==> config.mk <==
export PLATFORM = ihp-sg13g2
export DESIGN_NAME = pipe_stage_skid
export DESIGN_NICKNAME = d
export VERILOG_FILES = /design/src/rtl/pipe_stage_skid.sv
export SDC_FILE = /design/constraint.sdc
export NUM_CORES = 1
export LEC_CHECK = 0
export BUFFER_PORTS_ARGS = -buffer_cell sg13g2_buf_4
export CORE_MARGIN = 30
export CORE_UTILIZATION = 40
export CTS_CLUSTER_SIZE = 6
export DETAILED_ROUTE_END_ITERATION = 16
export GPL_TIMING_DRIVEN = 0
export PLACE_DENSITY = 0.7
export SKIP_LAST_GASP = 1
export SYNTH_ARGS = -nofsm -noshare
export SYNTH_HDL_FRONTEND = slang
export SYNTH_SLANG_ARGS = --single-unit
==> constraint.sdc <==
create_clock -name clk -period 1.84 [get_ports clk]
set_input_delay 0.184 -clock clk [delete_from_list [all_inputs] [get_ports clk]]
set_output_delay 0.184 -clock clk [all_outputs]
set_load 0.05 [all_outputs]
==> src/rtl/pipe_stage_skid.sv <==
// pipe_stage_skid: two-entry skid-buffered valid/ready pipeline stage.
// Optional stall counter: define PIPE_STAGE_SKID_PERF_EN.
module pipe_stage_skid #(
  parameter int DATA_W = 32,
  parameter int PERF_W = 32
) (
  input  logic              clk,
  input  logic              reset,
  input  logic              flush,
  input  logic              in_valid,
  output logic              in_ready,
  input  logic [DATA_W-1:0] in_data,
  output logic              out_valid,
  input  logic              out_ready,
  output logic [DATA_W-1:0] out_data,
  output logic [1:0]        occupancy
`ifdef PIPE_STAGE_SKID_PERF_EN
  ,
  output logic [PERF_W-1:0] stall_cnt
`endif
);

  localparam logic [1:0] EMPTY = 2'd0;
  localparam logic [1:0] ONE   = 2'd1;
  localparam logic [1:0] FULL  = 2'd2;

  if (DATA_W < 1 || DATA_W > 256) begin : g_bad_data_w
    $error("DATA_W out of range");
  end
  if (PERF_W < 8 || PERF_W > 64) begin : g_bad_perf_w
    $error("PERF_W out of range");
  end

  logic [1:0]        state;
  logic [DATA_W-1:0] main_q;
  logic [DATA_W-1:0] skid_q;
  logic              accept;
  logic              pop;

  assign out_valid = (state != EMPTY);
  assign in_ready  = (state != FULL);
  assign out_data  = main_q;
  assign occupancy = state;
  assign accept    = in_valid && in_ready;
  assign pop       = out_valid && out_ready;

  // State and payload registers; reset beats flush beats traffic.
  always_ff @(posedge clk) begin
    if (reset) begin
      state  <= EMPTY;
      main_q <= '0;
      skid_q <= '0;
    end else if (flush) begin
      state <= EMPTY;
    end else begin
      unique case (state)
        EMPTY: begin
          if (accept) begin
            state  <= ONE;
            main_q <= in_data;
          end
        end
        ONE: begin
          if (accept && !pop) begin
            state  <= FULL;
            skid_q <= in_data;
          end else if (accept && pop) begin
            main_q <= in_data;
          end else if (pop) begin
            state <= EMPTY;
          end
        end
        FULL: begin
          if (pop) begin
            state  <= ONE;
            main_q <= skid_q;
          end
        end
        default: state <= EMPTY;
      endcase
    end
  end

`ifdef PIPE_STAGE_SKID_PERF_EN
  // Saturating count of cycles the held payload is refused downstream.
  always_ff @(posedge clk) begin
    if (reset) begin
      stall_cnt <= '0;
    end else if (out_valid && !out_ready && !(&stall_cnt)) begin
      stall_cnt <= stall_cnt + 1'b1;
    end
  end
`endif

endmodule
==> results.md <==
* Status: complete, but fails checks
* Failing checks: fanout limit
* Core Rows at 33
* Setup Skew at 4.797 ps
* Initial drt markers at 92
* First-pass DRT Iterations at 4
* Post-route minimum period at 1542 ps
* Worst Hold Class: in -> reg
* GRT Total Usage at 5.240%
* DRC Markers at 0
* Simple logic cell fraction of the synthesized area at 28.16%
* Register area share after synthesis at 49.24%
* Number of global-route vias before repair at 2973
* Vias at 2737
* # diodes at 0
* Mux share of post-synthesis cell area at 9.119%
* Largest family of logic cells by synthesized area: simple AND/OR/NAND/NOR gates
* Dominant cell type by area after synthesis: dfrbpq_1
* Total length of routed Metal4 wires at 58 um
* Top cells by count, synth: dfrbpq_1 (66), nand2_1 (36), mux2_1 (33), nor2_1 (33), nor3_2 (33)
* Finished Cell Area at 8998 um2
* Worst setup SP type: register
* Syn avg cell area at 19.54 um2
* Post-CTS Setup Repair Bufs at 0
* Post-route ant nets at 0
* DP Worst Slack at 284.6 ps
* Initial antenna violation count at 0
* Avg WL per Cell at 25.01 um
* Hold buffers post-CTS at 0
* Final Max Tran Viols at 0
* Die width at 188.1 um
* Cell count along the critical path at 8
* Synth warnings at 1
* CTS sink count at 66
* Vias per inst at 5.031
* Total die area at 35390 um2
* Post-CTS Resized at 0
* Mapped Cells at 336
* Ranking of synthesized cells by area: dfrbpq_1 (49%), mux2_1 (9.1%), nor3_2 (8.2%)
* Metal3 WL at 5950 um
* Clk Tree Root Cell: buf_4
* Endpoints failing hold at 0
* Slew @ Worst Pin at 299.0 ps
* Static Leakage at 501.7 nW
* Nature of the critical path endpoint: register
* Hold Crit Depth at 3
* Core area at 15930 um2
* Compound-Gate Fraction of Synth Area at 7.515%
* Primary FF master, synth: dfrbpq_1
* Initial Util at 41.23%
* Layout area overhead at 37.03%
* Fmax at 648.7 MHz
* HPWL Detailed at 10890 um
* Tap Cells at 0
* Syn Std Cell Area at 6566 um2
* CP max stage cell: dfrbpq_1
* Max-cap viol count at 0
* Slew headroom at 88.08%
* Crit path max-delay family: buffers and inverters
* Cells along the critical path: mux2_1 -> a22oi_1 -> buf_8 -> buf_1 -> buf_8 -> buf_1 -> nor2b_2 -> nor3_2
* Final setup TNS at 0 ps
* Buf/Inv on CP at 4
* Final WL at 13600 um
* Required time worst endpoint at 2040 ps
* Post-synth top area share at 49.24%
* Worst-Skew Late Latency at 330 ps
* I/O Buffers at 71
* Setup Viol. Count Final at 0
* Routability Congestion at 0.5342
* Final period util at 83.78%
* CTS tree: built
* Worst R2R Path Depth at 8
* Final #Nets at 569
* Remaining Overflow, GRT at 0
* VDD IR max at 5975 uV
* Worst-path fanout max at 8
* DRT Metal2 WL at 7595 um
* Clock H-tree levels at 4
* DIE HEIGHT at 188.1 um
* CTS buffer count at 17
* Crit path kind: reg -> reg
* CTS max path bufs at 2
* Pins over their fanout limit at 1
* Most common cell in the synthesized netlist: dfrbpq_1
* RSZ-0062 raised after global routing: no
* Layout cell share with drive strength beyond 1 at 41.73%
* Placed cell area at 8236 um2
* Clk slew on worst S/H paths at 30 ps
* XOR/XNOR Fraction of Synth Area at 0%
* Num ports at 73
* Arrival time at the worst endpoint at 1750 ps
* #FFs+latches synth at 66
* PD cells at 406.6 nW/um2
* Wire length of the first global-routing pass at 20780 um
* Largest net degree at the start of global routing at 17
* Yosys cell types at 23
* CP peak stage delay at 240 ps
* Setup WS post-layout at 298.4 ps
==> layout make-up <==
type | count | area [um2]
Clock buffer | 17 | 391.9
Inverter | 2 | 10.89
Multi-Input combinational cell | 242 | 2941
Tie cell | 66 | 479.0
Sequential cell | 66 | 3233
Buffer | 25 | 373.8
Timing Repair Buffer | 112 | 1491
Clock inverter | 14 | 76.20
Fill cell | 860 | 6929
==> power breakdown <==
part	internal, W	switching [W]
logic	0.000238	0.000262
clock network	0.000677	0.000433
registers	0.00202	0.0000276
total	0.00294	0.000722
==> flip-flops by register name (all words and copies together), names as in the netlist <==
name       count
occupancy      2
out_data      32
skid_q        32
==> per-stage QoR <==
step                power, W  utilization [%]  hold slack [ps]  cells
floorplan           0.002367                -            242.7    401
global placement    0.002530            50.66            287.7    472
detailed placement  0.002549            51.71            293.0    495
CTS                 0.003666            54.65            1.907    526
global route        0.003782            56.49           0.4033    544
finish              0.003658            56.49            19.65    544
==> worst paths after layout <==
kind                startpoint      endpoint  slack, ps
hold / removal     in_data[29]    skid_q[29]         20
setup / recovery  occupancy[1]  out_data[26]        300
setup reg to reg  occupancy[1]  out_data[26]        300
hold reg to reg     skid_q[31]    skid_q[31]        300
==> layout by cell type (no fill, tap or decap) <==
master / count
nand2b_2: 1
or3_1: 1
nor2_1: 33
a21oi_1: 2
mux2_1: 33
dfrbpq_1: 66
buf_2: 4
inv_1: 16
tiehi: 66
nand2_2: 30
nand2_1: 36
buf_8: 26
a22oi_1: 2
nand2b_1: 2
nor2b_1: 6
o21ai_1: 2
nor3_2: 33
buf_4: 75
buf_1: 31
nor3_1: 2
dlygate4sd3_1: 18
and2_1: 1
a21oi_2: 30
nor2b_2: 28
==> kinds of logic after synthesis <==
group                  after synthesis
muxes                               33
AOI/OAI and AO/OA                   36
buffers and inverters               27
and+or+nand+nor                    173
other                                1
DFF                                 66
==> per-layer routing <==
layer   GRT usage [%]  part of all wire [%]  vias up
Metal1              -                     -     1504
Metal2          13.23                    56     1219
Metal3          8.272                    44       14
Metal4              0                  0.43        0
Metal5              0                     0        -
==> worst register-to-register path: cells and delay by family, from the launching register on <==
family	cells	stage delay (ps)
DFF	1	240
AOI/OAI and AO/OA	1	120
muxes	1	200
and+or+nand+nor	2	200
buffers and inverters	4	650
No activity file was read; power rests on OpenSTA's default activity.
